The PDK used here is ASAP7 with modified .lib files: the timing, capacitance and power values were changed, while the .lef, .gds and wire RC files are unchanged. All results below are for the modified .lib, and differ from what the original PDK gives.

## src/rtl/ram_sdp_byte_en.sv

```systemverilog
`default_nettype none
// ============================================================================
// Module      : ram_sdp_byte_en
// Description : Simple-dual-port RAM with a byte-enabled write port and one
//               read port. The read port is either asynchronous or registered
//               (latency 1, write-first or read-first on address collision).
//               An optional clear sequencer writes INIT_VALUE to every word
//               after reset, holding init_busy high while it runs.
// Ports       : clk       - sole clock, rising edge
//               rst       - synchronous active-high reset
//               wr_en     - write request
//               wr_addr   - write address
//               wr_data   - write data
//               wr_be     - byte-lane enables (lane i = wr_data[i*BYTE_WIDTH +: BYTE_WIDTH])
//               rd_en     - read request
//               rd_addr   - read address
//               rd_data   - read data
//               rd_valid  - rd_data holds the result of an accepted read
//               init_busy - clear sequencer active (or rst high); requests ignored
// Revision    : 1.0 - initial release
// ============================================================================
module ram_sdp_byte_en #(
    parameter int                    DATA_WIDTH  = 8,
    parameter int                    ADDR_WIDTH  = 4,
    parameter int                    BYTE_WIDTH  = 8,
    parameter int                    READ_REG    = 0,
    parameter int                    WRITE_FIRST = 1,
    parameter int                    INIT_ON_RST = 1,
    parameter logic [DATA_WIDTH-1:0] INIT_VALUE  = '0
) (
    input  logic                             clk,
    input  logic                             rst,
    input  logic                             wr_en,
    input  logic [ADDR_WIDTH-1:0]            wr_addr,
    input  logic [DATA_WIDTH-1:0]            wr_data,
    input  logic [DATA_WIDTH/BYTE_WIDTH-1:0] wr_be,
    input  logic                             rd_en,
    input  logic [ADDR_WIDTH-1:0]            rd_addr,
    output logic [DATA_WIDTH-1:0]            rd_data,
    output logic                             rd_valid,
    output logic                             init_busy
);

    localparam int                    c_DEPTH     = 1 << ADDR_WIDTH;
    localparam int                    c_NUM_BE    = DATA_WIDTH / BYTE_WIDTH;
    localparam logic [ADDR_WIDTH-1:0] c_LAST_ADDR = ADDR_WIDTH'(c_DEPTH - 1);

    localparam logic [0:0] c_ST_CLEAR = 1'b0;
    localparam logic [0:0] c_ST_READY = 1'b1;
    localparam logic [0:0] c_ST_RESET = (INIT_ON_RST != 0) ? c_ST_CLEAR : c_ST_READY;

    logic [0:0]            r_state;
    logic [0:0]            w_state_nxt;
    logic [ADDR_WIDTH-1:0] r_clr_cnt;
    logic                  w_clr_we;
    logic                  w_ready;
    logic                  w_wr_we;
    logic [DATA_WIDTH-1:0] w_wr_old;
    logic [DATA_WIDTH-1:0] w_wr_word;

    logic [DATA_WIDTH-1:0] r_mem [c_DEPTH];

    // ------------------------------------------------------------------
    // Clear sequencer FSM
    // ------------------------------------------------------------------
    always_ff @(posedge clk) begin
        if (rst) begin
            r_state <= c_ST_RESET;
        end else begin
            r_state <= w_state_nxt;
        end
    end

    always_comb begin
        w_state_nxt = r_state;
        w_clr_we    = 1'b0;
        w_ready     = 1'b0;
        case (r_state)
            c_ST_CLEAR: begin
                w_clr_we = ~rst;
                if (r_clr_cnt == c_LAST_ADDR) begin
                    w_state_nxt = c_ST_READY;
                end
            end
            c_ST_READY: begin
                w_ready = ~rst;
            end
            default: begin
                w_state_nxt = c_ST_RESET;
            end
        endcase
    end

    // Counter saturates at the last address; the FSM leaves CLEAR on that
    // same edge, so it never needs to wrap.
    always_ff @(posedge clk) begin
        if (rst) begin
            r_clr_cnt <= '0;
        end else if (w_clr_we && (r_clr_cnt != c_LAST_ADDR)) begin
            r_clr_cnt <= r_clr_cnt + 1'b1;
        end
    end

    assign init_busy = rst | (r_state == c_ST_CLEAR);

    // ------------------------------------------------------------------
    // Write path: merge enabled lanes into the current word. The merged
    // word is also the write-first bypass value for the registered read.
    // ------------------------------------------------------------------
    assign w_wr_we  = w_ready & wr_en;
    assign w_wr_old = r_mem[wr_addr];

    for (genvar gi = 0; gi < c_NUM_BE; gi++) begin : g_lane
        assign w_wr_word[gi*BYTE_WIDTH +: BYTE_WIDTH] =
            wr_be[gi] ? wr_data[gi*BYTE_WIDTH +: BYTE_WIDTH]
                      : w_wr_old[gi*BYTE_WIDTH +: BYTE_WIDTH];
    end

    // Storage carries no reset; the clear sequencer initialises it.
    always_ff @(posedge clk) begin
        if (w_clr_we) begin
            r_mem[r_clr_cnt] <= INIT_VALUE;
        end else if (w_wr_we) begin
            r_mem[wr_addr] <= w_wr_word;
        end
    end

    // ------------------------------------------------------------------
    // Read path
    // ------------------------------------------------------------------
    if (READ_REG != 0) begin : g_rd_reg
        logic [DATA_WIDTH-1:0] r_rd_data;
        logic                  r_rd_valid;
        logic                  w_bypass;

        assign w_bypass = (WRITE_FIRST != 0) && w_wr_we && (wr_addr == rd_addr);

        always_ff @(posedge clk) begin
            if (rst) begin
                r_rd_data  <= '0;
                r_rd_valid <= 1'b0;
            end else if (rd_en && w_ready) begin
                r_rd_data  <= w_bypass ? w_wr_word : r_mem[rd_addr];
                r_rd_valid <= 1'b1;
            end else begin
                r_rd_valid <= 1'b0;
            end
        end

        assign rd_data  = r_rd_data;
        assign rd_valid = r_rd_valid;
    end else begin : g_rd_async
        assign rd_data  = r_mem[rd_addr];
        assign rd_valid = rd_en & ~init_busy;
    end

endmodule
`default_nettype wire
```

## config.mk

```make
export PLATFORM = asap7
export DESIGN_NAME = ram_sdp_byte_en
export DESIGN_NICKNAME = d
export VERILOG_FILES = /design/src/rtl/ram_sdp_byte_en.sv
export SDC_FILE = /design/constraint.sdc
export NUM_CORES = 1
export LEC_CHECK = 0
export ABC_AREA = 0
export BUFFER_PORTS_ARGS = -buffer_cell BUFx4_ASAP7_75t_R
export CORE_ASPECT_RATIO = 2
export CORE_UTILIZATION = 45
export CORNER = TC
export CTS_CLUSTER_DIAMETER = 40
export DETAILED_ROUTE_END_ITERATION = 8
export SYNTH_ARGS = -nofsm -noshare
export SYNTH_HDL_FRONTEND = slang
export SYNTH_SLANG_ARGS = --single-unit
export TC_NLDM_LIB_FILES = /design/modified/asap7sc7p5t_AO_RVT_TT_nldm_211120.lib /design/modified/asap7sc7p5t_INVBUF_RVT_TT_nldm_220122.lib /design/modified/asap7sc7p5t_OA_RVT_TT_nldm_211120.lib /design/modified/asap7sc7p5t_SIMPLE_RVT_TT_nldm_211120.lib /design/modified/asap7sc7p5t_SEQ_RVT_TT_nldm_220123.lib
```

## constraint.sdc

```tcl
# times in ps, capacitances in fF
create_clock -name clk -period 700 [get_ports clk]
set_clock_uncertainty 5 [all_clocks]
set_input_delay 35 -clock clk [delete_from_list [all_inputs] [get_ports clk]]
set_output_delay 35 -clock clk [all_outputs]
set_load 2 [all_outputs]
```

## asap7_excerpts/config.mk

```make
# From asap7/config.mk (excerpt)
# The design's config.mk overrides what is set with ?=.
export DONT_USE_CELLS          = *x1p*_ASAP7* *xp*_ASAP7*
export DONT_USE_CELLS          += SDF* ICG*
export IO_PLACER_H             ?= M4
export IO_PLACER_V             ?= M5
export PLACE_DENSITY ?= 0.60
export MIN_ROUTING_LAYER       ?= M2
export MIN_CLK_ROUTING_LAYER   ?= M4
export MAX_ROUTING_LAYER       ?= M7
```

## asap7_excerpts/tech.lef

```lef
# From asap7/lef/asap7_tech_1x_201209.lef (excerpt)
LAYER M1
  TYPE ROUTING ;
  DIRECTION VERTICAL ;
  PITCH 0.036 ;
  WIDTH 0.018 ;
END M1
LAYER M2
  TYPE ROUTING ;
  DIRECTION HORIZONTAL ;
  WIDTH 0.018 ;
  PITCH 0.045 0.036 ;
END M2
LAYER M3
  TYPE ROUTING ;
  DIRECTION VERTICAL ;
  PITCH 0.036 ;
  WIDTH 0.018 ;
END M3
LAYER M4
  TYPE ROUTING ;
  DIRECTION HORIZONTAL ;
  PITCH 0.048 ;
  WIDTH 0.024 ;
END M4
LAYER M5
  TYPE ROUTING ;
  DIRECTION VERTICAL ;
  PITCH 0.048 ;
  WIDTH 0.024 ;
END M5
LAYER M6
  TYPE ROUTING ;
  DIRECTION HORIZONTAL ;
  PITCH 0.064 ;
  WIDTH 0.032 ;
END M6
LAYER M7
  TYPE ROUTING ;
  DIRECTION VERTICAL ;
  PITCH 0.064 ;
  WIDTH 0.032 ;
  TYPE ROUTING ;
  DIRECTION VERTICAL ;
END M7
# From asap7/lef/asap7sc7p5t_28_R_1x_220121a.lef (excerpt)
SITE asap7sc7p5t
  CLASS CORE ;
  SIZE 0.054 BY 0.270 ;
END asap7sc7p5t
```

## asap7_excerpts/setRC.tcl

```tcl
# From asap7/setRC.tcl (excerpt)
# kohm/um and fF/um, for estimates until the routed wires are extracted.
set_layer_rc -layer M2 -resistance 4.62311E-02 -capacitance 1.84542E-01
set_layer_rc -layer M3 -resistance 3.63251E-02 -capacitance 1.53955E-01
set_layer_rc -layer M4 -resistance 2.03083E-02 -capacitance 1.89434E-01
set_layer_rc -layer M5 -resistance 1.93005E-02 -capacitance 1.71593E-01
set_layer_rc -layer M6 -resistance 1.18619E-02 -capacitance 1.76146E-01
set_layer_rc -layer M7 -resistance 1.25311E-02 -capacitance 1.47030E-01
set_wire_rc -signal -resistance 3.23151E-02 -capacitance 1.73323E-01
set_wire_rc -clock -resistance 5.13971E-02 -capacitance 1.44549E-01
```

## asap7_excerpts/modified/cells.lib

```liberty
/* modified .lib: these are not the original PDK's values */
/* Excerpt of the modified library that the flow read. It holds, for a selection of cell families,
   the type with the most instances after synthesis (run 1). It also covers part of the worst setup
   path after synthesis (run 1). Some of that path's arcs have their delay table, with only the
   index points near the path's slews and loads. Where several tables fit an arc's edges, the
   slowest sets its delay; tables that set no delay on this path are left out. Further tables are
   examples, with their first few index points only. Units and nominal conditions, the same in each
   file, are given once. Everything else is left out. */
/* /design/modified/asap7sc7p5t_AO_RVT_TT_nldm_211120.lib (modified) */
library (asap7sc7p5t_AO_RVT_TT_nldm_211120) {
  delay_model : table_lookup;
  capacitive_load_unit (1,ff);
  leakage_power_unit : "1pW";
  time_unit : "1ps";
  voltage_unit : "1V";
  nom_voltage : 0.7;
  lu_table_template (delay_template_7x7_x1) {
    variable_1 : input_net_transition;
    variable_2 : total_output_net_capacitance;
  }
  power_lut_template (power_template_7x7_x1) {
    variable_1 : input_transition_time;
    variable_2 : total_output_net_capacitance;
  }
  cell (AO21x1_ASAP7_75t_R) {
    area : 0.08748;
    leakage_power () {
      value : 135.893;
    }
    pin (Y) {
      direction : output;
      function : "(A1 * A2) + (B)";
      internal_power () {
        related_pin : "B";
        when : "(!A1 * !A2)";
        rise_power (power_template_7x7_x1) {
          index_1 ("5, 10");
          index_2 ("0.72, 1.44, 2.88");
          values ( \
            "0.0586218, 0.0609731, 0.0628981", \
            "0.056209, 0.0584275, 0.0604232" \
          );
        }
      }
    }
    pin (A1) {
      direction : input;
      capacitance : 0.628308;
    }
    pin (A2) {
      direction : input;
      capacitance : 0.644123;
    }
    pin (B) {
      direction : input;
      capacitance : 0.644933;
    }
  }
  cell (AOI221x1_ASAP7_75t_R) {
    area : 0.20412;
    pin (Y) {
      direction : output;
      function : "(!A1 * !B1 * !C) + (!A1 * !B2 * !C) + (!A2 * !B1 * !C) + (!A2 * !B2 * !C)";
      timing () {
        related_pin : "B1";
        timing_sense : negative_unate;
        timing_type : combinational;
        when : "(A1 * !A2 * B2 * !C)";
        cell_fall (delay_template_7x7_x1) {
          index_1 ("40, 80, 160");
          index_2 ("2.88, 5.76, 11.52, 23.04");
          values ( \
            "41.5139, 60.0593, 96.5037, 169.595", \
            "54.6282, 75.2048, 111.711, 184.774", \
            "72.6561, 99.9256, 142.588, 215.394" \
          );
        }
      }
    }
    pin (A1) {
      direction : input;
      capacitance : 0.996973;
    }
    pin (A2) {
      direction : input;
      capacitance : 0.944072;
    }
    pin (B1) {
      direction : input;
      capacitance : 0.996615;
    }
    pin (B2) {
      direction : input;
      capacitance : 0.950449;
    }
    pin (C) {
      direction : input;
      capacitance : 0.982257;
    }
  }
}
/* /design/modified/asap7sc7p5t_INVBUF_RVT_TT_nldm_220122.lib (modified) */
library (asap7sc7p5t_INVBUF_RVT_TT_nldm_211120) {
  lu_table_template (delay_template_7x7_x1) {
    variable_1 : input_net_transition;
    variable_2 : total_output_net_capacitance;
  }
  cell (BUFx2_ASAP7_75t_R) {
    area : 0.0729;
    leakage_power () {
      value : 186.904;
    }
    pin (Y) {
      direction : output;
      function : "A";
      timing () {
        related_pin : "A";
        timing_sense : positive_unate;
        timing_type : combinational;
        cell_rise (delay_template_7x7_x1) {
          index_1 ("5, 10, 20");
          index_2 ("1.44, 2.88, 5.76");
          values ( \
            "16.1108, 19.265, 24.949", \
            "17.8019, 20.8899, 26.678", \
            "20.8752, 23.9841, 29.643" \
          );
        }
      }
    }
    pin (A) {
      direction : input;
      capacitance : 0.528936;
    }
  }
  cell (INVx1_ASAP7_75t_R) {
    area : 0.04374;
    leakage_power () {
      value : 56.2747;
    }
    pin (Y) {
      direction : output;
      function : "!A";
      timing () {
        related_pin : "A";
        timing_sense : negative_unate;
        timing_type : combinational;
        cell_fall (delay_template_7x7_x1) {
          index_1 ("40, 80");
          index_2 ("0.72, 1.44, 2.88");
          values ( \
            "19.5054, 26.1992, 36.1373", \
            "25.5155, 34.8653, 48.799" \
          );
        }
      }
    }
    pin (A) {
      direction : input;
      capacitance : 0.762511;
    }
  }
}
/* /design/modified/asap7sc7p5t_OA_RVT_TT_nldm_211120.lib (modified) */
library (asap7sc7p5t_OA_RVT_TT_nldm_211120) {
  lu_table_template (delay_template_7x7_x1) {
    variable_1 : input_net_transition;
    variable_2 : total_output_net_capacitance;
  }
  power_lut_template (power_template_7x7_x1) {
    variable_1 : input_transition_time;
    variable_2 : total_output_net_capacitance;
  }
  cell (OA21x2_ASAP7_75t_R) {
    area : 0.10206;
    leakage_power () {
      value : 186.713;
    }
    pin (Y) {
      direction : output;
      function : "(A1 * B) + (A2 * B)";
      timing () {
        related_pin : "A1";
        timing_sense : positive_unate;
        timing_type : combinational;
        cell_rise (delay_template_7x7_x1) {
          index_1 ("40, 80");
          index_2 ("1.44, 2.88");
          values ( \
            "36.1338, 40.3863", \
            "44.9556, 49.3224" \
          );
        }
      }
      internal_power () {
        related_pin : "B";
        when : "(!A1 * A2)";
        rise_power (power_template_7x7_x1) {
          index_1 ("5, 10, 20");
          index_2 ("1.44, 2.88");
          values ( \
            "0.104696, 0.109755", \
            "0.102464, 0.10737", \
            "0.0999412, 0.102213" \
          );
        }
      }
    }
    pin (A1) {
      direction : input;
      capacitance : 0.482575;
    }
    pin (A2) {
      direction : input;
      capacitance : 0.508855;
    }
    pin (B) {
      direction : input;
      capacitance : 0.498209;
    }
  }
}
/* /design/modified/asap7sc7p5t_SIMPLE_RVT_TT_nldm_211120.lib (modified) */
library (asap7sc7p5t_SIMPLE_RVT_TT_nldm_211120) {
  lu_table_template (delay_template_7x7_x1) {
    variable_1 : input_net_transition;
    variable_2 : total_output_net_capacitance;
  }
  cell (AND3x1_ASAP7_75t_R) {
    area : 0.08748;
    leakage_power () {
      value : 100.76;
    }
    pin (Y) {
      direction : output;
      function : "(A * B * C)";
      timing () {
        related_pin : "A";
        timing_sense : positive_unate;
        timing_type : combinational;
        cell_rise (delay_template_7x7_x1) {
          index_1 ("5, 10, 20");
          index_2 ("0.72, 1.44");
          values ( \
            "22.9984, 26.9699", \
            "24.359, 28.3801", \
            "27.3684, 31.2739" \
          );
        }
      }
    }
    pin (A) {
      direction : input;
      capacitance : 0.560267;
    }
    pin (B) {
      direction : input;
      capacitance : 0.525364;
    }
    pin (C) {
      direction : input;
      capacitance : 0.524675;
    }
  }
  cell (NAND2x1_ASAP7_75t_R) {
    area : 0.08748;
    leakage_power () {
      value : 73.9008;
    }
    pin (Y) {
      direction : output;
      function : "(!A) + (!B)";
      timing () {
        related_pin : "B";
        timing_sense : negative_unate;
        timing_type : combinational;
        cell_rise (delay_template_7x7_x1) {
          index_1 ("20, 40");
          index_2 ("2.88, 5.76, 11.52");
          values ( \
            "29.6735, 44.737, 74.7837", \
            "39.1509, 54.7792, 84.6284" \
          );
        }
      }
    }
    pin (A) {
      direction : input;
      capacitance : 0.92087;
    }
    pin (B) {
      direction : input;
      capacitance : 0.921008;
    }
  }
  cell (NAND2x2_ASAP7_75t_R) {
    area : 0.1458;
    pin (Y) {
      direction : output;
      function : "(!A) + (!B)";
      timing () {
        related_pin : "A";
        timing_sense : negative_unate;
        timing_type : combinational;
        cell_rise (delay_template_7x7_x1) {
          index_1 ("80, 160");
          index_2 ("2.88, 5.76, 11.52");
          values ( \
            "45.4325, 57.4387, 76.3957", \
            "62.7874, 79.1163, 105.495" \
          );
        }
      }
    }
    pin (A) {
      direction : input;
      capacitance : 1.78751;
    }
    pin (B) {
      direction : input;
      capacitance : 1.89675;
    }
  }
  cell (NOR2x1_ASAP7_75t_R) {
    area : 0.08748;
    leakage_power () {
      value : 115.709;
    }
    pin (Y) {
      direction : output;
      function : "(!A * !B)";
      timing () {
        related_pin : "A";
        timing_sense : negative_unate;
        timing_type : combinational;
        cell_rise (delay_template_7x7_x1) {
          index_1 ("5, 10, 20");
          index_2 ("0.72, 1.44");
          values ( \
            "15.6685, 20.4051", \
            "18.2069, 22.9809", \
            "22.2372, 27.5494" \
          );
        }
      }
    }
    pin (A) {
      direction : input;
      capacitance : 1.20163;
    }
    pin (B) {
      direction : input;
      capacitance : 1.22062;
    }
  }
  cell (OR3x1_ASAP7_75t_R) {
    area : 0.08748;
    leakage_power () {
      value : 82.9807;
    }
    pin (Y) {
      direction : output;
      function : "(A) + (B) + (C)";
      timing () {
        related_pin : "A";
        timing_sense : positive_unate;
        timing_type : combinational;
        cell_rise (delay_template_7x7_x1) {
          index_1 ("5, 10");
          index_2 ("0.72, 1.44, 2.88");
          values ( \
            "12.3734, 15.2195, 20.6281", \
            "13.9318, 16.7725, 22.1896" \
          );
        }
      }
    }
    pin (A) {
      direction : input;
      capacitance : 0.579679;
    }
    pin (B) {
      direction : input;
      capacitance : 0.542001;
    }
    pin (C) {
      direction : input;
      capacitance : 0.542281;
    }
  }
}
/* /design/modified/asap7sc7p5t_SEQ_RVT_TT_nldm_220123.lib (modified) */
library (asap7sc7p5t_SEQ_RVT_TT_nldm_220123) {
  lu_table_template (delay_template_7x7) {
    variable_1 : input_net_transition;
    variable_2 : total_output_net_capacitance;
  }
  power_lut_template (passive_power_template_7x1) {
    variable_1 : input_transition_time;
  }
  cell (DFFHQNx1_ASAP7_75t_R) {
    area : 0.2916;
    leakage_power () {
      value : 158.519;
    }
    pin (QN) {
      direction : output;
      function : "IQN";
      timing () {
        related_pin : "CLK";
        timing_sense : non_unate;
        timing_type : rising_edge;
        cell_rise (delay_template_7x7) {
          index_1 ("5, 10");
          index_2 ("2.88, 5.76");
          values ( \
            "68.6491, 83.9529", \
            "70.642, 85.9436" \
          );
        }
      }
    }
    pin (CLK) {
      direction : input;
      capacitance : 0.408273;
      internal_power () {
        when : "(!D * !QN)";
        fall_power (passive_power_template_7x1) {
          index_1 ("5, 10");
          values ( \
            "0.338564, 0.336539" \
          );
        }
      }
    }
    pin (D) {
      direction : input;
      capacitance : 0.480587;
    }
    ff (IQN,IQNN) {
      clocked_on : "CLK";
      next_state : "!D";
    }
  }
}
```

The following results are with the modified .lib, not the original.
## Word-level counts from Yosys, hierarchy flattened

Memories as Yosys holds them, arrays and structs flattened.
Index checks and enable logic that the tools add are counted.
W data, S select, Z words.

| storage, ports and cells | value |
|---|---|
| register bits | 5 |
| bits in latches | 0 |
| RAM bits | 128 |
| bits in read-only memories | 0 |
| logic and storage cells | 29 |
| memories | 1 |

| cells by class | value |
|---|---|
| add/sub/neg operators | 1 |
| multiply operators | 0 |
| div/mod/pow operators | 0 |
| order comparisons | 0 |
| equal/unequal tests | 3 |
| shifts and indexed selects | 0 |
| mux-type cells | 13 |
| bitwise logic cells | 6 |
| reductions and logical operators | 3 |

Memories:

| name | words | bits a word | rd ports | clocked after Yosys merged registers in | wr ports | line | RTL |
|---|---|---|---|---|---|---|---|
| r_mem | 16 | 8 | 1 | 0 | 1 | 61 | `logic [DATA_WIDTH-1:0] r_mem [c_DEPTH];` |

Operator list:

| cell | count |
|---|---|
| $mux W8 | 2 |
| $mux W1 | 10 |
| $reduce_or A8 Y1 | 1 |
| $add A4 B1 Y4 const B | 1 |
| $eq A4 B4 Y1 const B | 1 |
| $mux W4 | 1 |
| $ne A4 B4 Y1 const B | 1 |
| $not A1 Y1 | 3 |
| $and A1 B1 Y1 | 2 |
| $reduce_and A2 Y1 | 1 |
| $logic_and A1 B1 Y1 | 1 |
| $ne A1 B1 Y1 const B | 1 |
| $or A1 B1 Y1 | 1 |

## Longest topological paths before layout

Gate-level depths: netlist (run 1).

| depth | value |
|---|---|
| depth after elaboration | 9 |
| gate-level depth with buffers | 9 |
| gate-level depth less buffers | 6 |

## Worst setup path after synthesis (run 1)

Ideal clock, no wire load.

| timing path | value |
|---|---|
| path type | register -> register |
| start point | register r_clr_cnt[0] |
| end point | memory r_mem[7][7] |
| setup time | 23.3 ps |
| arrival | 348.5 ps |
| data required time | 671.7 ps |
| setup slack | 323.2 ps |
| stages on the path, launching flop included | 6 |
| clock period less this slack | 376.8 ps |
| path through | DFFHQNx1 -> INVx1 -> NAND2x1 -> AOI221x1 -> NAND2x2 -> OA21x2 |

| between the ends | value |
|---|---|
| cells in the longest elaborated chain, start to end | 1 |

Ends and longest elaborated chain:

| element | line | RTL |
|---|---|---|
| start: declaration | 54 | `logic [ADDR_WIDTH-1:0] r_clr_cnt;` |
| start signal: assignment | 100 | `r_clr_cnt <= r_clr_cnt + 1'b1;` |
| $mux W4 (no line) | -- |  |
| end: declaration | 61 |  |

Every way passes these cells.

## Worst setup path after layout (run 1)

| timing path | value |
|---|---|
| start point | register r_state |
| end point | memory r_mem[4][7] |

| between the ends | value |
|---|---|
| cells in the longest elaborated chain, start to end | 8 |
| elaborated cells on any way between the ends | 13 |
| those cells by class | mux (10); bitwise (1); reduce/logical (2) |

Ends and longest elaborated chain:

| element | line | RTL |
|---|---|---|
| start: declaration | 52 | `logic [0:0] r_state;` |
| start signal: assignment | 68 | `r_state <= c_ST_RESET;` |
| start signal: assignment | 70 | `r_state <= w_state_nxt;` |
| $mux W1 | 78 | `case (r_state)` |
| $and A1 B1 Y1 | 110 | `assign w_wr_we = w_ready & wr_en;` |
| $mux W1 | 123 | `end else if (w_wr_we) begin` |
| $mux W1 | 121 | `if (w_clr_we) begin` |
| $mux W1 (not written as such) | 124 | `r_mem[wr_addr] <= w_wr_word;` |
| $reduce_and A2 Y1 (no line) | -- |  |
| $reduce_or A8 Y1 (no line) | -- |  |
| $mux W8 (no line) (tied with other cells) | -- |  |

Several ways; a longest one is shown, not always the timed one.

## Cells and area after synthesis (run 1), for the excerpt's cell types

Instances and area:

| library cell | count | total area (um^2) |
|---|---|---|
| DFFHQNx1 | 133 | 38.783 |
| AO21x1 | 116 | 10.148 |
| INVx1 | 87 | 3.805 |
| OA21x2 | 67 | 6.838 |
| NAND2x1 | 64 | 5.599 |
| AND3x1 | 52 | 4.549 |
| BUFx2 | 48 | 3.499 |
| OR3x1 | 30 | 2.624 |
| NOR2x1 | 18 | 1.575 |
| NAND2x2 | 7 | 1.021 |
| AOI221x1 | 3 | 0.612 |
| other types (16) | 160 | 18.385 |
| all cells | 785 | 97.438 |

## Worst setup path after synthesis (run 1), arc by arc

Ideal clock, no wire load.

| start of the path | value |
|---|---|
| path type | register -> register |
| launch clock arrival | 0.0 ps |

Arc by arc:

| library cell | timing arc | transitions | input slew (ps) | fanout | load capacitance (fF) | cell delay (ps) | output arrival (ps) |
|---|---|---|---|---|---|---|---|
| DFFHQNx1 | CLK to QN | rise to rise | 0.0 | 4 | 3.06 | 67.6 | 67.6 |
| INVx1 | A to Y | rise to fall | 44.5 | 2 | 1.44 | 27.1 | 94.8 |
| NAND2x1 | B to Y | fall to rise | 29.7 | 9 | 6.96 | 55.9 | 150.6 |
| AOI221x1 | B1 to Y | rise to fall | 88.7 | 10 | 8.40 | 94.9 | 245.5 |
| NAND2x2 | A to Y | fall to rise | 135.9 | 8 | 4.03 | 63.6 | 309.1 |
| OA21x2 | A1 to Y | rise to rise | 68.0 | 1 | 0.48 | 39.4 | 348.5 |

| end of the path | value |
|---|---|
| arrival | 348.5 ps |
| data required time | 671.7 ps |
| setup slack | 323.2 ps |

The following results are with the modified .lib, not the original.
==> results of run 1 <==
-- synth_stat cells --
cell,count
AOI211x1_ASAP7_75t_R,1
BUFx3_ASAP7_75t_R,2
BUFx2_ASAP7_75t_R,48
OR3x1_ASAP7_75t_R,30
OA21x2_ASAP7_75t_R,67
INVx1_ASAP7_75t_R,87
NOR2x1_ASAP7_75t_R,18
NAND2x1_ASAP7_75t_R,64
NOR2x2_ASAP7_75t_R,1
NAND2x2_ASAP7_75t_R,7
AO21x1_ASAP7_75t_R,116
AO221x1_ASAP7_75t_R,2
OR3x2_ASAP7_75t_R,1
AO32x1_ASAP7_75t_R,1
DFFHQNx1_ASAP7_75t_R,133
AOI221x1_ASAP7_75t_R,3
BUFx6f_ASAP7_75t_R,1
AO22x1_ASAP7_75t_R,1
OR4x1_ASAP7_75t_R,2
INVx4_ASAP7_75t_R,1
AND3x1_ASAP7_75t_R,52
OA211x2_ASAP7_75t_R,62
AND4x1_ASAP7_75t_R,11
OAI21x1_ASAP7_75t_R,8
BUFx4f_ASAP7_75t_R,1
AND2x2_ASAP7_75t_R,6
AOI21x1_ASAP7_75t_R,59
-- routing by layer --
layer,GRT usage,vias to the layer above,part of all wire
M1,-,2765,-
M2,0.2190,4135,0.36
M3,0.2304,358,0.55
M4,0.02177,39,0.071
M5,0.03016,0,0.023
M6,0,0,0
M7,0,-,0
-- sequential cells by signal, summed over array words and instances (netlist names) --
| signal | flops |
|---|---|
| r_mem | 128 |
| r_clr_cnt | 4 |
| r_state | 1 |
-- how the worst max path moves through the flow --
stage                       from          end  slack (ps)  cells after the start
floorplan           r_clr_cnt[0]  r_mem[7][7]         323                      5
global placement         r_state  r_mem[4][7]         188                      6
detailed placement       r_state  r_mem[4][7]         186                      6
CTS                      r_state  r_mem[4][7]         189                      6
global route             r_state  r_mem[4][7]         157                      6
finish                   r_state  r_mem[4][7]         178                      6
-- per-stage QoR --
| stage | hold slack [ps] | utilization |
|---|---|---|
| final | 7.009 | 0.5069 |
| after global routing | 3.063 | 0.5069 |
| after CTS | 3.833 | 0.5069 |
| after detailed placement | 55.62 | 0.4788 |
| after global placement | 55.79 | 0.4788 |
| after floorplan | 43.33 | - |
-- power breakdown --
| part | switching, mW | leakage [nW] | internal, mW |
|---|---|---|---|
| logic | 0.0520 | 65.1 | 0.0406 |
| clock network | 0.0829 | 10.1 | 0.103 |
| registers | 0.0203 | 20.3 | 0.165 |
-- area by class of cell --
class	count	area (um^2)
Fill cell	1128	104.9
Multi-Input combinational cell	512	50.83
Sequential cell	133	38.78
Clock buffer	26	4.899
Timing Repair Buffer	50	4.666
Tap cell	152	4.432
Inverter	88	3.893
Clock inverter	6	0.3499
-- kinds of logic after synthesis --
family | Yosys count
compound gates | 320
buf+inv | 140
flops | 133
simple gates | 192
-- critical path, delay by kind of cell, from the launching register on --
| kind | cells | cell delay [ps] |
|---|---|---|
| simple gates | 3 | 209 |
| compound gates | 2 | 156 |
| flops | 1 | 92 |
| buf+inv | 1 | 28 |
==> results.md, run 1 <==
- The flow ran to the end, and the final reports show no timing, DRC or antenna violations.
- The floorplan has 76 rows.
- Across all register-to-register paths, the minimum setup slack is 178 ps.
- Of the cells placed in the final design, the portion with a size suffix greater than 1 is 0.2785.
- The x dimension of the die is 12.41 um.
- The cell count after synthesis came out at 785.
- The die is 22.81 um tall.
- Summed over all nets, the half-perimeter wirelength after detailed placement is 1733 um.
- The library cell used most frequently in the layout, excluding fill and tap cells, is DFFHQNx1_ASAP7_75t_R.
- The DRC violation count after routing is 0.
- The worst IR drop on VDD is 1.835 mV.
- The average footprint of a synthesized cell is 0.1241 um^2.
- The relative area change from synthesis to final layout is 10.68%.
- 0 antenna diodes ended up in the layout.
- After synthesis, the largest family of logic cells by area is compound AO/OA/AOI/OAI gates.
- The top cell types in the final layout, fill and taps aside, are DFFHQNx1_ASAP7_75t_R, AO21x1_ASAP7_75t_R, INVx1_ASAP7_75t_R, OA21x2_ASAP7_75t_R, NAND2x1_ASAP7_75t_R.
- The path class of the tightest hold or removal check is input port to register.
- The average detailed-routed wire length per instance is 2.473 um.
- The share of Yosys cell area claimed by the top area cell type is 0.3980.
- The number of max-cap violations is 0.
- The synthesized-area fraction occupied by ao, oa, aoi and oai cells was 0.3424.
- The H-tree was split into 4 levels.
- The capture instance of the worst register-to-register path is r_mem[4][7].
- The number of warnings printed during yosys synthesis is 1.
- The xor and xnor area share after synthesis is 0.
- For this run, the slowest stage of the critical path takes 107 ps.
- The DRC violation total after the first TritonRoute iteration is 192.
- The number of hold violations in the final report is 0.
- The overflow left after global routing is 0.
- After detailed placement, the design holds a cell count of 925.
- The startpoint of the lowest-slack register-to-register path is r_state.
- The number of vias in the routed layout is 7,297.
- TritonCTS built the clock tree.
- Port buffering added 30 buffers.
- The global routing usage summed across all routing layers is 0.1041.
- The final layout contains routed wiring with a total length of 2391 um.
- The number of distinct standard cells referenced by the synthesized netlist is 27.
- Of the total synthesized cell area, the portion taken by AND, OR, NAND and NOR gates is 0.1793.
- Counting instances, the worst hold path has a depth of 4.
- For the worst-skew pair, the clock arrives at the later sink with an insertion delay of 79 ps.
- Of the total synthesized cell area, the portion taken by full adders, half adders and majority gates is 0.
- The core region area is 212.8 um^2.
- The count of final max-slew check failures is 0.
- The worst setup path is captured at a register.
- Synthesis produced a netlist with a net count of 806.
- The area of all placed cells without fillers is 107.8 um^2.
- Synthesis inferred 133 register bits.
- Static timing analysis puts the maximum clock frequency at 1915 MHz.
- The transition time of the tightest slew-check pin is 200.4 ps.
- The category of the critical setup timing path is register to register.
- Setup violations remaining at the end of the flow were counted as 0.
- Dividing the final minimum period by the clock period gives 0.7460.
- During I/O placement, the number of pins put on the boundary was 31.
- The worst slack at placement is 185.6 ps.
- Entering global routing, the biggest net connects 79 pins.
- The first-pass GRT wire length is 3620 um.
- STA puts the critical path data arrival time at 580 ps.
- The biggest area contributor in the post-synthesis netlist is DFFHQNx1_ASAP7_75t_R.
- STA puts the critical path data required time at 758 ps.
- Hold repair after CTS inserted 10 buffers.
- After detailed routing, the M3 layer carries 1316 um of wire.
- The cell at the slowest stage of the critical path is OA211x2_ASAP7_75t_R.
- The critical path goes through NOR2x2 -> INVx4 -> OR3x1 -> OA211x2 -> NAND2x1 -> OA21x2.
- The share of the Yosys chip area taken by registers is 0.3980.
- The static power due to leakage is 95.50 nW.
- The remaining antenna violation count after routing is 0.
- The maximum clock insertion buffer count is 2.
- The weighted congestion reported at the end of routability-driven placement is 0.5809.
- In this run the most critical hold path is launched from rst.
- After routing, the total negative slack on setup checks comes to 0 ps.
- After detailed routing, the M4 layer carries 169 um of wire.
- For the worst flop-to-flop path, the logic depth is 6.
- The starting density of the core is 0.4580.
- For this run, the post-layout net count is 823.
- The design draws 0.4644 mW.
- The worst hold path terminates at r_clr_cnt[0].
- The time the final worst path needs with I/O delays and setup is 522.2 ps.
- The number of detailed-route iterations in the first pass is 4.
- The tree built by TritonCTS fans out to 133 sinks.
- The power per cell area is 4306 nW/um^2.
- The worst setup path is launched from a register.
- After detailed placement, the total cell area comes to 101.9 um^2.
- The cell at the root of the clock tree is BUFx4_ASAP7_75t_R.
- The tightest slew margin relative to the limit is 0.3736.
- The floorplan step defined a die boundary enclosing 283.0 um^2.
- The count of placed standard cells in the final layout, fillers left out is 967.
- The buffers inserted during post-CTS setup optimization is 0.
- In this run the worst path has a maximum fanout of 36.
- Clock-pin slew was measured on the worst setup and hold paths at 13 ps.
- In the routed layout, each cell is associated on average with a via count of 7.546.
- In this run, CTS created clock tree buffers numbering 17.
- Once the clock tree was built, the resizer swapped 0 gates to a different size.
- The number of global-route vias before repair is 6,463.
- The M2 wire length is 850 um.
- Yosys attributes the largest share of cell area to DFFHQNx1_ASAP7_75t_R, AO21x1_ASAP7_75t_R, OA211x2_ASAP7_75t_R, AOI21x1_ASAP7_75t_R, OA21x2_ASAP7_75t_R.
- Setup slack on the critical path of the routed design comes to 177.8 ps.
- Setup repair after global routing left no endpoint under its margin.
- The mapped netlist covers 97.44 um^2.
Note: power is estimated with default switching activity, not from simulation.
==> run 2: changes to the inputs <==
--- a/config.mk
+++ b/config.mk
@@ -5,13 +5,14 @@
 export SDC_FILE = /design/constraint.sdc
 export NUM_CORES = 1
 export LEC_CHECK = 0
-export ABC_AREA = 0
+export ABC_AREA = 1
 export BUFFER_PORTS_ARGS = -buffer_cell BUFx4_ASAP7_75t_R
 export CORE_ASPECT_RATIO = 2
 export CORE_UTILIZATION = 45
 export CORNER = TC
 export CTS_CLUSTER_DIAMETER = 40
 export DETAILED_ROUTE_END_ITERATION = 8
+export PLACE_DENSITY = 0.66
 export SYNTH_ARGS = -nofsm -noshare
 export SYNTH_HDL_FRONTEND = slang
 export SYNTH_SLANG_ARGS = --single-unit
==> constraint.sdc (replaced) <==
# times in ps, capacitances in fF
create_clock -name clk -period 434 [get_ports clk]
set_clock_uncertainty 5 [all_clocks]
set_input_delay 21.7 -clock clk [delete_from_list [all_inputs] [get_ports clk]]
set_output_delay 21.7 -clock clk [all_outputs]
set_load 2 [all_outputs]
The following results are with the modified .lib, not the original.
==> results.md, run 2 <==
- The sequential power share is 0.311 (-0.089).
- The power per cell area is 5843 nW/um^2 (+36%).
- The final period utilization is 0.8409 (+0.09489).
- The critical path endpoint category is a register.
- The switching share of power is 0.2948 (-0.03932).
- The top cell types in the final layout, fill and taps aside, are OAI21x1_ASAP7_75t_R, INVx1_ASAP7_75t_R, DFFHQNx1_ASAP7_75t_R, AO21x1_ASAP7_75t_R, OA21x2_ASAP7_75t_R.
- The maximum clock insertion buffer count is 2 (unchanged).
- The total die area was 309.9 um^2 (+9.5%).
- Leaving out fill and tap cells, the most frequent cell in the layout is OAI21x1_ASAP7_75t_R.
- The cell count after synthesis came to 874 (+11%).
- Setup repair after global routing left no endpoint under its margin.
- The fraction of layout instances using a drive strength above 1 is 0.2552 (-0.02328).
- The startpoint of the lowest-slack register-to-register path is r_state.
- STA classifies the critical path startpoint as a register.
- The overflow left after global routing came to 0 (unchanged).
- The worst IR drop on VDD was 3.388 mV (+85%).
- The worst slack at placement was 71.08 ps (-114.5 ps).
- The tightest slew margin relative to the limit is 0.4672 (+0.09362).
- The remaining antenna violation count after routing is 0 (unchanged).
- The number of global-route vias before repair came to 6,708 (+3.8%).
- TritonCTS built the clock tree.
- The routed wire length came to 2359 um (-1.3%).
- The setup slack of the critical path after layout is 69.07 ps (-108.8 ps).
- CTS placed an instance of BUFx8_ASAP7_75t_R at the clock tree root.
- The average footprint of a synthesized cell is 0.1236 um^2 (-0.39%).
- The cell internal power dissipation was 0.4953 mW (+60%).
- The die height is 23.91 um (+4.8%).
- The synthesized net count came to 895 (+11%).
- The number of cells on the worst hold path is 5 (+1).
- The first-pass GRT wire length is 3649 um (+0.80%).
- The number of detailed-route iterations in the first pass was 3 (-1).
- The utilization after layout is 0.5103 (+0.003350).
- The number of warnings printed during yosys synthesis is 1 (unchanged).
- The starting density of the core is 0.4587 (+0.0006724).
- The share of synthesized flip-flops with an asynchronous set or reset is 0 (unchanged).
- The number of port buffers came to 30 (unchanged).
- The x dimension of the die is 12.96 um (+4.4%).
- The portion of the post-synthesis area used by sequential elements is 0.3589 (-0.03915).
- The cell count of the worst reg-to-reg path was 8 (+2).
- The largest fanout of any net on the critical path was 20 (-44%).
- Sorting the synthesized cells by area gives the leading types as DFFHQNx1_ASAP7_75t_R, OAI21x1_ASAP7_75t_R, OA21x2_ASAP7_75t_R, INVx1_ASAP7_75t_R, AO21x1_ASAP7_75t_R.
- The time the final worst path needs with I/O delays and setup was 364.9 ps (-157.2 ps).
- The weighted congestion reported at the end of routability-driven placement is 0.5537 (-4.7%).
- The post-DP HPWL is 1647 um (-4.9%).
- The number of max-cap violations came to 0 (unchanged).
- In the final layout, the registers with the most flip-flops are r_mem (128), r_clr_cnt (4), r_state (1).
- The startpoint identified for the worst hold timing path is rst.
- The maximum level of the CTS H-tree is 4 (unchanged).
- The count of final max-slew check failures is 0 (unchanged).
- The clock network latency to the later pin of the worst-skew pair was 74 ps (-5 ps).
- The internal reg-to-reg setup slack is 69 ps (-109 ps).
- Among all cell types in the netlist, the one instantiated most often is OAI21x1_ASAP7_75t_R.
- The DRC violation total after the first TritonRoute iteration is 59 (-69%).
- The fraction of power consumed by combinational cells is 0.110 (-0.090).
- From synthesis to final layout, the design area changed by 11.25%.
- The share of Yosys cell area claimed by the top area cell type is 0.3589 (-0.03915).
- The number of vias per cell came to 6.817 (-9.7%).
- The post-synthesis cell area is 108.1 um^2 (+11%).
- The most common flop cell mapped by yosys is DFFHQNx1_ASAP7_75t_R.
- The fill cell total of the finished layout came to 1,245 (+10%).
- The class of the most critical hold timing path is input port to register.
- The antenna diode instance count came to 0 (unchanged).
- The DRC violation count after routing is 0 (unchanged).
- The core region area came to 235.6 um^2 (+11%).
- The worst hold path terminates at r_clr_cnt[0].
- The average detailed-routed wire length per instance is 2.215 um (-10%).
- The critical path data arrival time is 411 ps (-170 ps).
- The count of nets after finishing was 913 (+11%).
- The cell type with the largest total area after synthesis is DFFHQNx1_ASAP7_75t_R.
- The pin count of the biggest net entering global routing came to 66 (-16%).
- The category of the critical setup timing path is register to register.
- The number of core rows was 80 (+5.3%).
- The number of I/O pins was 31 (unchanged).
- The final count of negative-setup-slack endpoints is 0 (unchanged).
- The synthesized flop and latch total is 133 (unchanged).
- The number of gates given a new drive strength after cts came to 0 (unchanged).
- The required arrival time at the worst endpoint is 480 ps (-278 ps).
- The clock-pin transition on the worst setup and hold timing paths came to 11 ps (-2 ps).
- The static power due to leakage was 116.5 nW (+22%).
- The number of distinct standard cells referenced by the synthesized netlist is 20 (-26%).
- The number of vias in the routed layout is 7,260 (-0.51%).
- The switching power was 0.2071 mW (+33%).
- The final-layout setup total negative slack is 0 ps (unchanged).
- Counting instances in the post-synthesis netlist gives the leading cell types as OAI21x1_ASAP7_75t_R, INVx1_ASAP7_75t_R, DFFHQNx1_ASAP7_75t_R.
- The number of flip-flops in the largest register is 128 (unchanged).
- The worst register-to-register path ends at r_mem[5][4].
- The number of hold violations in the final report is 0 (unchanged).
- The global routing usage summed across all routing layers is 0.09776 (-0.006289).
- The register with the most flip-flops in the final layout is r_mem.
- The clock sink total came to 133 (unchanged).
- The maximum operating frequency was 2740 MHz (+43%).
- The transition time of the tightest slew-check pin is 170.5 ps (-29.96 ps).
- The TritonCTS buffer count is 17 (unchanged).
- The clock network power share is 0.579 (+0.178).
- The flow ran to the end, and the final reports show no timing, DRC or antenna violations.
-- run 2: changes by cell type in the layout (fill, tap and decap cells not counted), sizes merged, moves of 48 or more --
cell and delta:
AND3 -48, AO21 -48, AOI21 -57, INV +54, OA211 -62, OAI21 +274
-- run 2: worst max-delay path: stages (launching register included) --
cell                  delay, ps
DFFHQNx1_ASAP7_75t_R         59
OR2x2_ASAP7_75t_R            39
OR2x6_ASAP7_75t_R            31
OAI21x1_ASAP7_75t_R          26
INVx2_ASAP7_75t_R            29
NAND2x2_ASAP7_75t_R          76
BUFx3_ASAP7_75t_R            45
OAI21x1_ASAP7_75t_R          16
OAI21x1_ASAP7_75t_R          12
-- run 2: routing by layer --
layer	up-vias	part of all wire	wire length [um]	track usage
M7	-	0	0	0
M6	0	0	0	0
M5	0	0.019	44	0.02378
M4	36	0.072	169	0.02367
M3	303	0.57	1354	0.2275
M2	4027	0.34	791	0.1941
M1	2894	-	-	-
-- run 2: worst max path at each step --
stage	start	endpoint	slack, ps
floorplan	r_state	r_mem[0][1]	105
global placement	r_state	r_mem[5][2]	77
detailed placement	r_state	r_mem[5][2]	71
CTS	r_state	r_mem[5][5]	71
global route	r_state	r_mem[5][4]	54
finish	r_state	r_mem[5][4]	69
-- run 2: power groups by stage --
stage	clock, mW	sequential [mW]	combinational [mW]
finish	0.407	0.218	0.0774
global route	0.423	0.218	0.0814
CTS	0.410	0.218	0.0782
detailed placement	0	0.223	0.0781
global placement	0	0.223	0.0779
floorplan	0	0.223	0.0597
-- run 2: cells by family after synthesis --
logic type | after synthesis | synth area share
flip-flops | 133 | 0.3589
AND/OR/NAND/NOR | 99 | 0.08365
buffers and inverters | 217 | 0.1234
AO/OA/AOI/OAI | 425 | 0.4340
-- run 2: final cells by class --
class | instances | area, um^2 | area share
flip-flops and latches | 133 | 38.78 | 0.3226
clock buffers | 28 | 7.275 | 0.06051
clock inverters | 4 | 0.2479 | 0.002062
multi-input cells | 524 | 55.94 | 0.4653
repair buffers | 72 | 6.955 | 0.05785
inverters | 144 | 6.357 | 0.05287
well taps | 160 | 4.666 | 0.03881
-- run 2: timing repair --
action | 4_1_cts | 5_1_grt
endpoints found under the setup margin | 0 | 0
hold buffers | 1 | 0
hold endpoints to repair | 2 | 0
setup buffers | 0 | 0
-- run 2: metrics by stage --
| step | area [um^2] | hold slack (ps) | cells | power, mW |
|---|---|---|---|---|
| after global routing | 120.2 | 12.47 | 1065 | 0.7223 |
| after floorplan | 108.1 | 51.21 | 874 | 0.2828 |
| after CTS | 120.2 | 8.835 | 1065 | 0.7063 |
| after global placement | 112.6 | 61.27 | 1032 | 0.3011 |
| final | 120.2 | 11.35 | 1065 | 0.7025 |
| after detailed placement | 112.6 | 62.64 | 1032 | 0.3013 |
==> run 3: changes to the inputs <==
--- a/config.mk
+++ b/config.mk
@@ -12,7 +12,6 @@
 export CORNER = TC
 export CTS_CLUSTER_DIAMETER = 40
 export DETAILED_ROUTE_END_ITERATION = 8
-export PLACE_DENSITY = 0.66
 export SYNTH_ARGS = -nofsm -noshare
 export SYNTH_HDL_FRONTEND = slang
 export SYNTH_SLANG_ARGS = --single-unit
==> constraint.sdc (replaced) <==
# times in ps, capacitances in fF
create_clock -name clk -period 350 [get_ports clk]
set_clock_uncertainty 5 [all_clocks]
set_input_delay 17.5 -clock clk [delete_from_list [all_inputs] [get_ports clk]]
set_output_delay 17.5 -clock clk [all_outputs]
set_load 2 [all_outputs]
The following results are with the modified .lib, not the original.
==> results.md, run 3 (same netlist as run 2, synthesis figures left out) <==
- The time the final worst path needs with I/O delays and setup is 339.3 ps (-25.66 ps).
- The first-pass GRT wire length came to 3749 um (+2.7%).
- The required arrival time at the worst endpoint came to 397 ps (-83 ps).
- More flip-flops sit in one register than any other, and that register is r_mem.
- The transition time of the tightest slew-check pin came to 108.0 ps (-62.45 ps).
- Setup repair after global routing left no endpoint under its margin.
- The number of global-route vias before repair was 6,973 (+4.0%).
- The die height is 23.91 um (unchanged).
- The number of vias per cell is 6.853 (+0.53%).
- The maximum level of the CTS H-tree came to 4 (unchanged).
- The switching power is 0.2544 mW (+23%).
- The worst hold slack across all endpoints is 2.947 ps (-8.399 ps).
- The cell internal power dissipation is 0.5962 mW (+20%).
- The pin count of the biggest net entering global routing is 66 (unchanged).
- The DRC violation count after routing came to 0 (unchanged).
- The utilization after layout came to 0.5095 (-0.0007420).
- The post-DP HPWL is 1760 um (+6.9%).
- The sequential power share is 0.318 (+0.007).
- The worst IR drop on VDD came to 5.196 mV (+53%).
- The number of port buffers was 30 (unchanged).
- The cell count of the worst reg-to-reg path is 8 (unchanged).
- The critical path endpoint category is a register.
- The category of the critical setup timing path is register to register.
- The critical path endpoint is r_mem[3][0].
- The overflow left after global routing is 0 (unchanged).
- The largest registers in the layout are r_mem (128), r_clr_cnt (4), r_state (1).
- The antenna diode instance count is 0 (unchanged).
- The total die area is 309.9 um^2 (unchanged).
- The final count of negative-setup-slack endpoints came to 0 (unchanged).
- The cts-stage hold buffer count was 0 (-1).
- Leaving out fill and tap cells, the most frequent cell in the layout is OAI21x1_ASAP7_75t_R.
- The count of final max-slew check failures came to 0 (unchanged).
- The critical path data arrival time is 386 ps (-25 ps).
- The M2 wire length came to 812 um (+2.7%).
- From synthesis to final layout, the design area changed by 11.09%.
- The flow ran to the end, and the final reports show no timing, DRC or antenna violations.
- The routed wire length was 2457 um (+4.2%).
- The clock network latency to the later pin of the worst-skew pair was 74 ps (about the same).
- The switching share of power is 0.2990 (+0.004249).
- The number of core rows was 80 (unchanged).
- The internal reg-to-reg setup slack is 11 ps (-58 ps).
- The class of the most critical hold timing path is input port to register.
- The number of I/O pins is 31 (unchanged).
- The maximum clock insertion buffer count is 2 (unchanged).
- The number of detailed-route iterations in the first pass is 2 (-1).
- The start point of the critical path is r_state.
- The average detailed-routed wire length per instance is 2.305 um (+4.1%).
- The DRC violation total after the first TritonRoute iteration came to 133 (+130%).
- The TritonCTS buffer count is 17 (unchanged).
- The final-layout setup total negative slack is 0 ps (unchanged).
- The largest fanout of any net on the critical path is 16 (-20%).
- The count of nets after finishing is 914 (+0.11%).
- The M4 wirelength from detailed routing was 154 um (-8.9%).
- The fraction of power consumed by combinational cells is 0.111 (about the same).
- The tightest slew margin relative to the limit was 0.6624 (+0.1951).
- The power per cell area came to 7086 nW/um^2 (+21%).
- The starting density of the core is 0.4587 (unchanged).
- The clock network power share was 0.571 (-0.008).
- The weighted congestion reported at the end of routability-driven placement is 0.5500 (-0.67%).
- In the layout the commonest cells are OAI21x1_ASAP7_75t_R, INVx1_ASAP7_75t_R, DFFHQNx1_ASAP7_75t_R, AO21x1_ASAP7_75t_R, OA21x2_ASAP7_75t_R.
- The clock sink total is 133 (unchanged).
- The number of max-cap violations is 0 (unchanged).
- STA classifies the critical path startpoint as a register.
- The worst register-to-register path begins at r_state.
- The number of flip-flops in the largest register was 128 (unchanged).
- The core region area is 235.6 um^2 (unchanged).
- The M3 wire length is 1457 um (+7.6%).
- The x dimension of the die came to 12.96 um (unchanged).
- The fraction of layout instances using a drive strength above 1 is 0.2550 (-0.0002817).
- The static power due to leakage is 116.2 nW (-0.30%).
- The final period utilization is 0.9693 (+0.1285).
- The remaining antenna violation count after routing is 0 (unchanged).
- The clock-pin transition on the worst setup and hold timing paths came to 11 ps (about the same).
- The maximum operating frequency came to 2948 MHz (+7.6%).
- TritonCTS built the clock tree.
- The worst register-to-register path ends at r_mem[3][0].
- The global routing usage summed across all routing layers is 0.09978 (+0.002014).
- The number of hold violations in the final report was 0 (unchanged).
- The cell at the root of the clock tree is BUFx8_ASAP7_75t_R.
- The number of vias in the routed layout is 7,305 (+0.62%).
run 3: worst min-delay path by stage:
stage / to / startpoint / slack [ps] / cells after the start
finish: r_clr_cnt[2] / rst / 3 / 4
global route: r_clr_cnt[0] / rst / 1 / 4
CTS: r_clr_cnt[2] / rst / 0.01 / 4
detailed placement: r_clr_cnt[1] / r_clr_cnt[1] / 64 / 1
global placement: r_clr_cnt[1] / r_clr_cnt[1] / 64 / 1
floorplan: r_clr_cnt[2] / rst / 47 / 2
run 3: area by class of cell:
type	instances	area, um^2
fillers	1258	115.6
well taps	160	4.666
clock buffers	27	6.867
repair buffers	72	7.028
clock inverters	5	0.3208
flip-flops and latches	133	38.78
multi-input cells	525	56.03
inverters	144	6.357
run 3: timing repair:
action | CTS | global route
endpoints found under the hold margin | 0 | 0
resized for setup | 0 | 2
setup buffers | 0 | 3
setup endpoints to repair | 0 | 13
run 3: routing by layer:
metal / global-route usage / part of all wire / vias up
M4: 0.02276 / 0.063 / 21
M3: 0.2422 / 0.59 / 289
M1: - / - / 2897
M5: 0.02015 / 0.013 / 0
M2: 0.1905 / 0.33 / 4098
M6: 0 / 0 / 0
M7: 0 / 0 / -
run 3: critical path, cell delays in order, from the launching register on:
cell                  delay [ps]
DFFHQNx1_ASAP7_75t_R          59
OR2x2_ASAP7_75t_R             39
OR2x6_ASAP7_75t_R             31
OAI21x1_ASAP7_75t_R           27
INVx2_ASAP7_75t_R             29
NAND2x2_ASAP7_75t_R           43
BUFx3_ASAP7_75t_R             44
OAI21x1_ASAP7_75t_R           21
OAI21x1_ASAP7_75t_R           12
run 3: through the flow:
stage | total power, mW | cell area (um^2) | std cells | setup slack [ps]
2_1_floorplan | 0.3506 | 108.1 | 874 | 20.98
3_3_place_gp | 0.3708 | 112.5 | 1030 | 19.61
3_5_place_dp | 0.3714 | 112.5 | 1030 | 12.86
4_1_cts | 0.8555 | 119.6 | 1062 | 11.40
5_1_grt | 0.8738 | 120.1 | 1066 | 0.5178
6_report | 0.8507 | 120.1 | 1066 | 10.73
run 3: power by group through the flow:
stage / logic, mW / registers (mW) / clock network, mW
floorplan: 0.0740 / 0.277 / 0
global placement: 0.0941 / 0.277 / 0
detailed placement: 0.0946 / 0.277 / 0
CTS: 0.0948 / 0.271 / 0.490
global route: 0.0990 / 0.270 / 0.505
finish: 0.0942 / 0.270 / 0.486
